## src/rtl/flag_sequencer.sv

```systemverilog
// Status-flag owner: decodes ALU opcodes into flag write masks, commits one cycle late,
// answers branch-condition queries and keeps a save/restore stack of flag snapshots.
module flag_sequencer #(
    parameter int OP_W        = 5,
    parameter int STACK_DEPTH = 4
) (
    input  logic            clock,
    input  logic            reset,
    input  logic            alu_valid,
    input  logic [OP_W-1:0] alu_op,
    input  logic            z_in,
    input  logic            c_in,
    input  logic            s_in,
    input  logic            o_in,
    input  logic            cond_req,
    input  logic [3:0]      cond_code,
    output logic            cond_ack,
    output logic            cond_true,
    input  logic            save_req,
    input  logic            restore_req,
    output logic            stack_empty,
    output logic            stack_full,
    output logic            stack_err,
    output logic [3:0]      zcso
);

    localparam int DW = $clog2(STACK_DEPTH + 1);
    localparam int IW = (STACK_DEPTH > 1) ? $clog2(STACK_DEPTH) : 1;

    localparam logic [1:0] IDLE  = 2'd0;
    localparam logic [1:0] CHECK = 2'd1;
    localparam logic [1:0] ACK   = 2'd2;

    // Flag vectors are ordered [0]=Z [1]=C [2]=S [3]=O throughout.
    function automatic logic [3:0] decodeMask(input logic [OP_W-1:0] op);
        logic [31:0] v;
        logic [3:0]  m;
        v = 32'(op);
        case (v) inside
            32'd0, 32'd1, 32'd3, 32'd4, 32'd5, 32'd6: m = 4'b1111;
            32'd8, 32'd9:                             m = 4'b0111;
            32'd17, 32'd18, [32'd20:32'd30]:          m = 4'b0101;
            default:                                  m = 4'b0000;
        endcase
        return m;
    endfunction

    function automatic logic [3:0] usedFlags(input logic [3:0] code);
        logic [3:0] u;
        case (code)
            4'd1, 4'd2:   u = 4'b0001;
            4'd3, 4'd4:   u = 4'b0010;
            4'd5, 4'd6:   u = 4'b0100;
            4'd7, 4'd8:   u = 4'b1000;
            4'd9, 4'd10:  u = 4'b1100;
            4'd11, 4'd12: u = 4'b1101;
            default:      u = 4'b0000;
        endcase
        return u;
    endfunction

    function automatic logic evalCond(input logic [3:0] f, input logic [3:0] code);
        logic r;
        case (code)
            4'd0:    r = 1'b1;
            4'd1:    r = f[0];
            4'd2:    r = !f[0];
            4'd3:    r = f[1];
            4'd4:    r = !f[1];
            4'd5:    r = f[2];
            4'd6:    r = !f[2];
            4'd7:    r = f[3];
            4'd8:    r = !f[3];
            4'd9:    r = (f[2] == f[3]);
            4'd10:   r = (f[2] != f[3]);
            4'd11:   r = !f[0] && (f[2] == f[3]);
            4'd12:   r = f[0] || (f[2] != f[3]);
            default: r = 1'b0;
        endcase
        return r;
    endfunction

    logic [3:0]    aluMask;
    logic          pendValid;
    logic [3:0]    pendMask;
    logic [3:0]    pendFlags;
    logic [3:0]    zcsoNext;
    logic [3:0]    stackMem [STACK_DEPTH];
    logic [DW-1:0] depth;
    logic [IW-1:0] topIdx;
    logic [IW-1:0] pushIdx;
    logic          doPush;
    logic          doPop;
    logic          errNow;
    logic [1:0]    state;
    logic [1:0]    stateNext;
    logic          hazard;
    logic          resolve;
    logic [3:0]    condUsed;

    assign aluMask     = decodeMask(alu_op);
    assign stack_empty = (depth == '0);
    assign stack_full  = (depth == DW'(STACK_DEPTH));
    assign topIdx      = IW'(depth - DW'(1));
    assign pushIdx     = IW'(depth);

    assign doPush = save_req && !restore_req && !stack_full;
    assign doPop  = restore_req && !save_req && !stack_empty;
    assign errNow = (save_req && restore_req)
                  || (save_req && !restore_req && stack_full)
                  || (restore_req && !save_req && stack_empty);

    // A restore wins over the pending commit; saves see the post-commit value.
    always_comb begin
        zcsoNext = zcso;
        if (doPop) begin
            zcsoNext = stackMem[topIdx];
        end else if (pendValid) begin
            zcsoNext = (zcso & ~pendMask) | (pendFlags & pendMask);
        end
    end

    always_ff @(posedge clock) begin
        if (reset) begin
            zcso      <= 4'b0000;
            pendValid <= 1'b0;
            pendMask  <= 4'b0000;
            pendFlags <= 4'b0000;
            depth     <= '0;
            stack_err <= 1'b0;
        end else begin
            zcso      <= zcsoNext;
            pendValid <= alu_valid && !doPop;
            pendMask  <= aluMask;
            pendFlags <= {o_in, s_in, c_in, z_in};
            stack_err <= errNow;
            if (doPush) begin
                depth <= depth + DW'(1);
            end else if (doPop) begin
                depth <= depth - DW'(1);
            end
        end
    end

    always_ff @(posedge clock) begin
        if (!reset && doPush) begin
            stackMem[pushIdx] <= zcsoNext;
        end
    end

    // A query waits while any in-flight write touches a flag its condition reads.
    assign condUsed = usedFlags(cond_code);
    assign hazard   = (pendValid && ((pendMask & condUsed) != 4'b0000))
                   || (alu_valid && ((aluMask & condUsed) != 4'b0000));
    assign resolve  = (state == CHECK) && cond_req && !hazard;

    always_comb begin
        stateNext = state;
        case (state)
            IDLE:    if (cond_req) stateNext = CHECK;
            CHECK: begin
                if (!cond_req) begin
                    stateNext = IDLE;
                end else if (!hazard) begin
                    stateNext = ACK;
                end
            end
            ACK:     stateNext = IDLE;
            default: stateNext = IDLE;
        endcase
    end

    always_ff @(posedge clock) begin
        if (reset) begin
            state     <= IDLE;
            cond_true <= 1'b0;
        end else begin
            state     <= stateNext;
            cond_true <= resolve && evalCond(zcsoNext, cond_code);
        end
    end

    assign cond_ack = (state == ACK);

endmodule

```

## config.mk

```make
export PLATFORM = ihp-sg13g2
export DESIGN_NAME = flag_sequencer
export DESIGN_NICKNAME = d
export VERILOG_FILES = /design/src/rtl/flag_sequencer.sv
export SDC_FILE = /design/constraint.sdc
export NUM_CORES = 1
export LEC_CHECK = 0
export BUFFER_PORTS_ARGS = -buffer_cell sg13g2_buf_4
export CORE_AREA = 24 24 103 106
export CTS_CLUSTER_DIAMETER = 60
export DETAILED_ROUTE_END_ITERATION = 10
export DIE_AREA = 0 0 127 130
export PLACE_DENSITY_LB_ADDON = 0.12
export SETUP_SLACK_MARGIN = 0.1
export SLEW_MARGIN = 10
export SYNTH_ARGS = -nofsm -noshare
export SYNTH_HDL_FRONTEND = slang
export SYNTH_SLANG_ARGS = --single-unit
```

## constraint.sdc

```tcl
create_clock -name clock -period 3.9 [get_ports clock]
set_input_delay 0.39 -clock clock [delete_from_list [all_inputs] [get_ports clock]]
set_output_delay 0.39 -clock clock [all_outputs]
set_load 0.01 [all_outputs]
```

==> summary.txt, run 1 <==
Finish
  • Post-route non-filler standard cell count: 276
  • Fillers: 309
  • Diode count: 0
  • Core occupancy in the finished layout: 70.3%
  • Area growth from synthesis to final layout: 21.5%
  • Share of final-layout standard cells stronger than drive strength 1: 17.4%
  • Final net count: 292

Worst setup path
  • Register-to-register setup slack: 2.33 ns
  • Crit path arrival time: 1.67 ns
  • Type of element launching the critical path: flop
  • Startpoint-to-endpoint class of the critical path: reg2reg
  • Kind of end point of the critical path: flop
  • Endpoint required time on the critical path: 4.00 ns
  • Top fanout value on the critical path: 8

STA
  • Crit share post-route: 40.3%
  • Max Clock Freq: 636 MHz
  • Number of hold violations in the final report: 0
  • Setup skew after layout: 0.00286 ns
  • Setup TNS: 0 ns
  • Final setup vio count: 0
  • Worst slew pin tran: 0.577 ns
  • Crit path time final: 1.57 ns
  • Max-Slew Margin vs Limit: 77.0%
  • Slew Viols, Final: 0
  • Worst setup slack after layout: 2.33 ns
  • Pins over their fanout limit: 0
  • RSZ-0062 raised after global routing: no

Clock tree
  • CTS sink count: 35
  • Buffer depth of the longest clock path: 2
  • TritonCTS buffer count: 9
  • Clock insertion delay at the later pin of the skew report: 0.22 ns
  • CTS tree: built
  • Buffer count from post-CTS setup fixing: 0
  • Count of hold buffers inserted by post-cts repair: 0
  • Clock-pin slew reported for the worst setup and hold paths after clock tree synthesis: 0.04 ns
  • Post-CTS sizing: 0
  • Clk root buf: buf_4
  • H-tree levels: 3

Global route
  • Via count of the first global-routing pass: 1631
  • Grt total ovfl: 0
  • Largest net degree at the start of global routing: 9
  • Initial antenna violation count: 0
  • Overall global routing resource usage: 5.34%
  • Global-route wire length before repair: 9970 um

Min path
  • Worst min-delay path class: in2reg

Placement
  • Setup Slack @ Placement: 2.27 ns
  • Port Buffers: 27
  • Dpl cells: 262
  • Detail Placement HPWL: 5030 um
  • Placer Congestion: 0.515

Synth
  • Yosys warns: 1
  • Number of instances in the synthesized netlist: 201
  • Count of cell types in the netlist: 33
  • Simple-Gate Fraction of Synth Area: 20.4%
  • Most frequent cells after synthesis: 35 x dfrbpq_1, 23 x mux2_1, 15 x nand2_1, 15 x nor2b_1
  • Post-synthesis sequential area ratio: 47.4%
  • Synth area leaders: dfrbpq_1 47%, mux2_1 12%, mux4_1 4.2%
  • Multiplexer fraction of the synthesized cell area: 16.9%
  • Mean Syn Cell Area: 18.0 um2
  • Synthesized flop and latch total: 35
  • Area fraction of the dominant cell type after synthesis: 47.4%
  • Ys flop type: dfrbpq_1
  • Compound-cell area share of the yosys netlist: 10.1%
  • Most common cell in the netlist: dfrbpq_1
  • Most area-hungry cell type in the Yosys netlist: dfrbpq_1
  • Main combinational cell family by area after synthesis: simple AND/OR/NAND/NOR gates
  • Combined area of all synthesized cells: 3620 um2
  • Xor-xnor portion of the synthesized cell area: 1.20%

Floorplan
  • Number of tap instances: 0
  • Total die area: 16500 um2
  • Initial core utilization: 57.9%
  • Vertical die dimension: 130 um
  • Die width: 127 um
  • Number of cell rows: 21
  • I/O pin total: 28
  • Std-Cell Core Area: 6250 um2

Pwr
  • Leakage dissipation: 137 nW
  • Power per cell area: 169 nW/um2
  • VDD IR max: 0.00137 V

Routing
  • Avg WL per Cell: 22.3 um
  • Total vias in the final route: 1584
  • Wire length after detailed routing: 6150 um
  • DRC: 0
  • 1st-pass router iterations: 4
  • Vias/cell: 5.74
  • Antenna-violating nets left: 0
  • First-iteration detailed-routing DRC count: 72

Status
  • Outcome: finished, final reports clean

Job
  • Max-cap violation count: 0
-- cells in the final DEF, fill, tap and decap left out, types with 4 or more instances in the layout --
cell	Yosys	routed
a221oi_1	7	7
buf_1	2	7
tiehi	1	35
nor2b_1	15	15
o21ai_1	11	11
nand2_1	15	15
mux2_1	23	23
buf_4	2	36
nor2_1	12	12
nand2b_1	9	9
dfrbpq_1	35	35
nor3_1	9	9
inv_1	10	15
a21oi_1	12	12
mux4_1	4	4
-- state kept, by name, summed over array words and instances, names as in the netlist --
| register | count |
|---|---|
| pendFlags | 4 |
| cond_true | 1 |
| pendMask | 3 |
| pendValid | 1 |
| stack_err | 1 |
| zcso | 4 |
| stackMem | 16 |
| state | 2 |
| depth | 3 |
-- layout make-up --
class	count	area [um2]	area share, %
clock inverter	5	27.2	0.620
tie	35	254	5.78
multi-input combinational	147	1760	40.0
inverter	11	65.3	1.49
timing repair buffer	34	443	10.1
sequential	35	1710	39.0
clock buffer	9	131	2.97
-- routing by layer --
metal   share of wire [%]  routed length (um)  vias up  GRT usage (%)
Metal3                 46                2830       32           9.15
Metal2                 51                3110      694           12.5
Metal1                  -                   -      858              -
Metal5                  0                   0        -              0
Metal4                3.3                 206        0              0
-- cells by family after synthesis --
logic type | count (synthesis)
buffers and inverters | 18
and+or+nand+nor | 81
AOI/OAI and AO/OA | 34
other | 1
xor gates and xnor gates | 3
muxes | 29
DFF | 35
-- through the flow --
step / area (um2) / hold slack (ns) / total power, mW
3_5_place_dp: 4230 / 0.312 / 0.580
5_1_grt: 4390 / 0.298 / 0.769
2_1_floorplan: 3860 / 0.297 / 0.554
3_3_place_gp: 4230 / 0.308 / 0.578
4_1_cts: 4390 / 0.309 / 0.747
6_report: 4390 / 0.319 / 0.742
-- report_power, final --
group / internal, mW / switching (mW)
clock network: 0.0881 / 0.0794
registers: 0.500 / 0.00452
logic: 0.0348 / 0.0353
total: 0.623 / 0.119
-- path summary, 6_finish.rpt --
kind / from / end / cells after the start
setup reg to reg: depth[1] / cond_true / 7
setup / recovery: depth[1] / cond_true / 7
hold reg to reg: stackMem[1][1] / stackMem[1][1] / 1
hold / removal: c_in / pendFlags[1] / 2
-- worst max-delay path, cell delays in order (launching register included) --
cell,delay [ns]
dfrbpq_1,0.22
buf_1,0.23
mux4_1,0.29
nor3_1,0.18
nor2_2,0.14
a221oi_1,0.19
a21o_1,0.15
a21oi_2,0.05
Note: power is estimated with default switching activity, not from simulation.
==> run 2, diff against run 1 <==
--- a/config.mk
+++ b/config.mk
@@ -6,10 +6,10 @@
 export NUM_CORES = 1
 export LEC_CHECK = 0
 export BUFFER_PORTS_ARGS = -buffer_cell sg13g2_buf_4
-export CORE_AREA = 24 24 103 106
+export CORE_AREA = 24 24 104 107
 export CTS_CLUSTER_DIAMETER = 60
 export DETAILED_ROUTE_END_ITERATION = 10
-export DIE_AREA = 0 0 127 130
+export DIE_AREA = 0 0 128 131
 export PLACE_DENSITY_LB_ADDON = 0.12
 export SETUP_SLACK_MARGIN = 0.1
 export SLEW_MARGIN = 10
==> constraint.sdc (replaced) <==
create_clock -name clock -period 1.5 [get_ports clock]
set_input_delay 0.15 -clock clock [delete_from_list [all_inputs] [get_ports clock]]
set_output_delay 0.15 -clock clock [all_outputs]
set_load 0.01 [all_outputs]
==> run 2 against run 1 <==
Effect of this change:
- worst hold slack worse by 0.24 ns
- combinational power rose to 2.7 times the previous value
- first-iteration DRC count is 56% higher
- total power grew to 2.6 times the previous value
- non-clock buffer count increased by 16
- flip-flop and latch count did not move
- setup slack worse by 2.1 ns
- critical path type unchanged
==> summary.txt, run 2 (synthesis gave the netlist of run 1 again) <==
Pwr
  • Part of the total power dissipated in combinational logic: 9.9%
  • Switching power as a share of total power: 16.7%
  • Part of the power in the clock network: 23.1%
  • Internal power: 1.63 mW
  • Power per cell area: 431 nW/um2
  • Net Switching: 326 uW
  • Share of power burned in registers: 67.1%
  • Overall Power: 1.95 mW
  • VDD IR max: 0.00464 V
  • Leakage dissipation: 135 nW

Global route
  • Largest net degree at the start of global routing: 9
  • Grt total ovfl: 0
  • Overall global routing resource usage: 5.50%
  • Initial antenna violation count: 0
  • Via count of the first global-routing pass: 1696
  • Global-route wire length before repair: 10100 um

Clock tree
  • CTS tree: built
  • CTS sink count: 35
  • Buffer depth of the longest clock path: 2
  • TritonCTS buffer count: 9
  • Clk root buf: buf_4
  • H-tree levels: 3
  • Clock-pin slew reported for the worst setup and hold paths after clock tree synthesis: 0.04 ns
  • Clock insertion delay at the later pin of the skew report: 0.22 ns

STA
  • Slew Viols, Final: 0
  • Crit path time final: 1.32 ns
  • Max Clock Freq: 759 MHz
  • Setup TNS: 0 ns
  • Final setup vio count: 0
  • Worst slack on hold paths: 0.0781 ns
  • Number of hold violations in the final report: 0
  • Worst setup slack after layout: 0.183 ns
  • Crit share post-route: 87.8%
  • Setup skew after layout: 0.00441 ns
  • RSZ-0062 raised after global routing: no
  • Worst slew pin tran: 0.263 ns
  • Max-Slew Margin vs Limit: 89.5%
  • Pins over their fanout limit: 0

Finish
  • Final net count: 308
  • Area growth from synthesis to final layout: 25.4%
  • Leading cell types in the layout, fill and taps excluded: 36 x buf_4, 35 x tiehi, 34 x dfrbpq_1, 22 x mux2_1, 19 x buf_1
  • Post-route non-filler standard cell count: 292
  • Biggest registers after layout: stackMem (16), pendFlags (4), zcso (4)
  • Share of final-layout standard cells stronger than drive strength 1: 18.5%
  • Diode count: 0
  • Flip-flop count of the largest register after layout: 16
  • Most common cell after layout, fill and taps aside: buf_4
  • Register ranked first by flip-flop count: stackMem

Routing
  • Avg WL per Cell: 21.7 um
  • First-iteration detailed-routing DRC count: 112
  • Total vias in the final route: 1633
  • DRC: 0
  • Antenna-violating nets left: 0
  • 1st-pass router iterations: 4
  • Wire length after detailed routing: 6330 um
  • Vias/cell: 5.59

Placement
  • Setup Slack @ Placement: 0.135 ns
  • Dpl cells: 275
  • Port Buffers: 27
  • Detail Placement HPWL: 5070 um
  • Placer Congestion: 0.483

Floorplan
  • Initial core utilization: 57.2%
  • Number of tap instances: 0
  • I/O pin total: 28
  • Std-Cell Core Area: 6330 um2
  • Total die area: 16800 um2
  • Number of cell rows: 21
  • Vertical die dimension: 131 um
  • Die width: 128 um

Min path
  • Worst min-delay path class: in2reg

Worst setup path
  • Top fanout value on the critical path: 7
  • Startpoint-to-endpoint class of the critical path: reg2reg
  • Crit path arrival time: 1.42 ns
  • Type of element launching the critical path: flop
  • Endpoint required time on the critical path: 1.60 ns
  • Kind of end point of the critical path: flop

Job
  • Max-cap violation count: 0

Status
  • Outcome: finished, final reports clean
## run 2: stage by stage
step | util (%) | cell area [um2]
after floorplan | - | 3860
after global routing | 71.7 | 4530
after global placement | 68.6 | 4340
after CTS | 71.1 | 4500
after detailed placement | 68.6 | 4340
final | 71.7 | 4530
## run 2: worst paths after layout
| kind | startpoint | to | slack (ns) | cells after the start |
|---|---|---|---|---|
| setup / recovery | depth[0] | cond_true | 0.18 | 8 |
| hold / removal | cond_req | state[0] | 0.08 | 3 |
| setup reg to reg | depth[0] | cond_true | 0.18 | 8 |
| hold reg to reg | stackMem[1][0] | stackMem[1][0] | 0.32 | 1 |
## run 2: power groups by stage
stage | registers [mW] | clock network, mW | logic (mW)
floorplan | 1.32 | 0 | 0.119
global placement | 1.32 | 0 | 0.185
detailed placement | 1.32 | 0 | 0.187
CTS | 1.31 | 0.463 | 0.188
global route | 1.31 | 0.512 | 0.212
finish | 1.31 | 0.451 | 0.192
## run 2: routing by layer
| layer | vias up | wire length [um] | GRT usage (%) | part of all wire (%) |
|---|---|---|---|---|
| Metal1 | 889 | - | - | - |
| Metal2 | 707 | 3170 | 13.5 | 50 |
| Metal3 | 37 | 2960 | 8.98 | 47 |
| Metal4 | 0 | 197 | 0 | 3.1 |
| Metal5 | - | 0 | 0 | 0 |
## run 2: timing repair
item / CTS / global route
endpoints found under the setup margin: 0 / 6
gates resized for setup: 0 / 5
setup buffers: 0 / 3
hold buffers: 0 / 0
## run 2: area by class of cell
type,count,area (um2)
inverter,11,65.3
tie,35,254
multi-input combinational,147,1760
sequential,35,1720
fill,305,1790
timing repair buffer,50,581
clock buffer,9,131
clock inverter,5,27.2
## run 2: worst max-delay path, cell delays in order (launching register included)
cell and delay (ns):
dfrbpq_1 0.22, buf_8 0.11, mux4_1 0.26, xnor2_1 0.14
nand2_1 0.06, o21ai_1 0.07, a221oi_1 0.14, a21o_1 0.15
a21oi_2 0.05
==> run 3, diff against run 2 <==
--- a/config.mk
+++ b/config.mk
@@ -6,10 +6,10 @@
 export NUM_CORES = 1
 export LEC_CHECK = 0
 export BUFFER_PORTS_ARGS = -buffer_cell sg13g2_buf_4
-export CORE_AREA = 24 24 104 107
+export CORE_AREA = 24 24 109 112
 export CTS_CLUSTER_DIAMETER = 60
 export DETAILED_ROUTE_END_ITERATION = 10
-export DIE_AREA = 0 0 128 131
+export DIE_AREA = 0 0 133 136
 export PLACE_DENSITY_LB_ADDON = 0.12
 export SETUP_SLACK_MARGIN = 0.1
 export SLEW_MARGIN = 10
==> constraint.sdc (replaced) <==
create_clock -name clock -period 1.18 [get_ports clock]
set_input_delay 0.118 -clock clock [delete_from_list [all_inputs] [get_ports clock]]
set_output_delay 0.118 -clock clock [all_outputs]
set_load 0.01 [all_outputs]
==> run 3 against run 2 <==
Effect of this change:
- the run now ends with negative setup slack unresolved
- design area rose by 8.4%
- wire length rose by 8.9%
- first-iteration DRC count fell by 13%
- cell count rose by 9.9%
- maximum frequency rose by 1.4%
- register-to-register slack got worse by 0.30 ns
- critical endpoint unchanged
==> summary.txt, run 3 (synthesis gave the netlist of run 1 again) <==
Floorplan
  • I/O pin total: 28
  • Die width: 133 um
  • Initial core utilization: 51.2%
  • Vertical die dimension: 136 um
  • Total die area: 18100 um2
  • Number of cell rows: 22
  • Std-Cell Core Area: 7070 um2
  • Number of tap instances: 0

Routing
  • Wire length after detailed routing: 6890 um
  • First-iteration detailed-routing DRC count: 98
  • Total vias in the final route: 1751
  • 1st-pass router iterations: 4
  • Avg WL per Cell: 21.5 um
  • Vias/cell: 5.45
  • DRC: 0
  • Antenna-violating nets left: 0

STA
  • Slew Viols, Final: 0
  • Worst slew pin tran: 0.210 ns
  • Max-Slew Margin vs Limit: 91.6%
  • Crit share post-route: 110%
  • Pins over their fanout limit: 0
  • RSZ-0062 raised after global routing: yes
  • Crit path time final: 1.30 ns
  • Worst slack on hold paths: 0.0504 ns
  • Number of hold violations in the final report: 0
  • Final setup vio count: 5
  • Setup skew after layout: 0.00596 ns
  • Worst setup slack after layout: -0.119 ns
  • Max Clock Freq: 770 MHz
  • Setup TNS: -0.412 ns

Status
  • Outcome: finished with violations
  • Violations in the final reports: negative setup slack

Clock tree
  • CTS tree: built
  • TritonCTS buffer count: 9
  • Buffer depth of the longest clock path: 2
  • Clock-pin slew reported for the worst setup and hold paths after clock tree synthesis: 0.04 ns
  • CTS sink count: 35
  • Clock insertion delay at the later pin of the skew report: 0.22 ns
  • H-tree levels: 3
  • Clk root buf: buf_4

Worst setup path
  • Top fanout value on the critical path: 3
  • Type of element launching the critical path: flop
  • Startpoint-to-endpoint class of the critical path: reg2reg
  • Endpoint required time on the critical path: 1.27 ns
  • Kind of end point of the critical path: flop
  • Crit path arrival time: 1.39 ns

Job
  • Max-cap violation count: 0

Finish
  • Most common cell after layout, fill and taps aside: buf_4
  • Leading cell types in the layout, fill and taps excluded: 36 x buf_4, 35 x tiehi, 35 x buf_1, 32 x dfrbpq_1, 23 x mux2_1
  • Post-layout instance area: 4920 um2
  • Register ranked first by flip-flop count: stackMem
  • Diode count: 0
  • Post-route non-filler standard cell count: 321
  • Flip-flop count of the largest register after layout: 16
  • Share of final-layout standard cells stronger than drive strength 1: 24.3%
  • Core occupancy in the finished layout: 69.6%
  • Area growth from synthesis to final layout: 36.0%
  • Final net count: 337
  • Biggest registers after layout: stackMem (16), pendFlags (4), zcso (4)

Global route
  • Initial antenna violation count: 0
  • Largest net degree at the start of global routing: 9
  • Overall global routing resource usage: 5.37%
  • Global-route wire length before repair: 10600 um
  • Via count of the first global-routing pass: 1815
  • Grt total ovfl: 0

Pwr
  • Power per cell area: 513 nW/um2
  • Leakage dissipation: 163 nW
  • Overall Power: 2.52 mW
  • VDD IR max: 0.00515 V

Min path
  • Worst min-delay path class: in2reg

Placement
  • Port Buffers: 27
  • Instance area after placement: 4510 um2
  • Detail Placement HPWL: 5290 um
  • Dpl cells: 298
  • Placer Congestion: 0.510
  • Setup Slack @ Placement: -0.119 ns
[run 3: cell types whose count changed in the layout (fill, tap and decap cells not counted), moves of 2 or more]
cell	delta
dfrbpq_1	-2
buf_2	+8
dfrbpq_2	+2
nor3_1	-4
nor3_2	+4
buf_1	+16
nor4_1	-3
buf_8	+5
nor4_2	+3
[run 3: worst paths after layout]
path,cells past startpoint,slack (ns),to,start
setup / recovery,7,-0.12,cond_true,depth[0]
hold / removal,2,0.05,pendFlags[1],c_in
setup reg to reg,7,-0.12,cond_true,depth[0]
hold reg to reg,1,0.32,stackMem[0][0],stackMem[0][0]
[run 3: worst max-delay path: stages, from the launching register on]
cell and delay, ns:
dfrbpq_2 0.20, or3_2 0.20, buf_2 0.09, a221oi_1 0.19, buf_1 0.13, a221oi_1 0.10
nor4_2 0.19, a21oi_2 0.08
[run 3: layer usage]
layer   up-vias  wire length, um  track usage (%)
Metal5        -                0                0
Metal4        0              124                0
Metal3       26             3060             9.00
Metal2      779             3700             13.0
Metal1      946                -                -
[run 3: power by group]
part	switching [mW]	total [mW]	internal, mW
Combinational	0.134	0.286	0.153
Clock	0.275	0.567	0.292
Sequential	0.0139	1.67	1.65
[run 3: final cells by class]
type | count | area, um2
repair buffers | 79 | 887
tie cells | 35 | 254
inverters | 11 | 70.8
clock inverters | 5 | 27.2
multi-input cells | 147 | 1830
flip-flops and latches | 35 | 1720
clock buffers | 9 | 131
fillers | 352 | 2150
[run 3: what timing repair did]
item | in CTS | in global routing
resized for setup | 18 | 14
cloned | 0 | 0
setup buffers | 4 | 5
hold buffers | 0 | 0
pin swaps | 8 | 4
endpoints found under the setup margin | 19 | 19
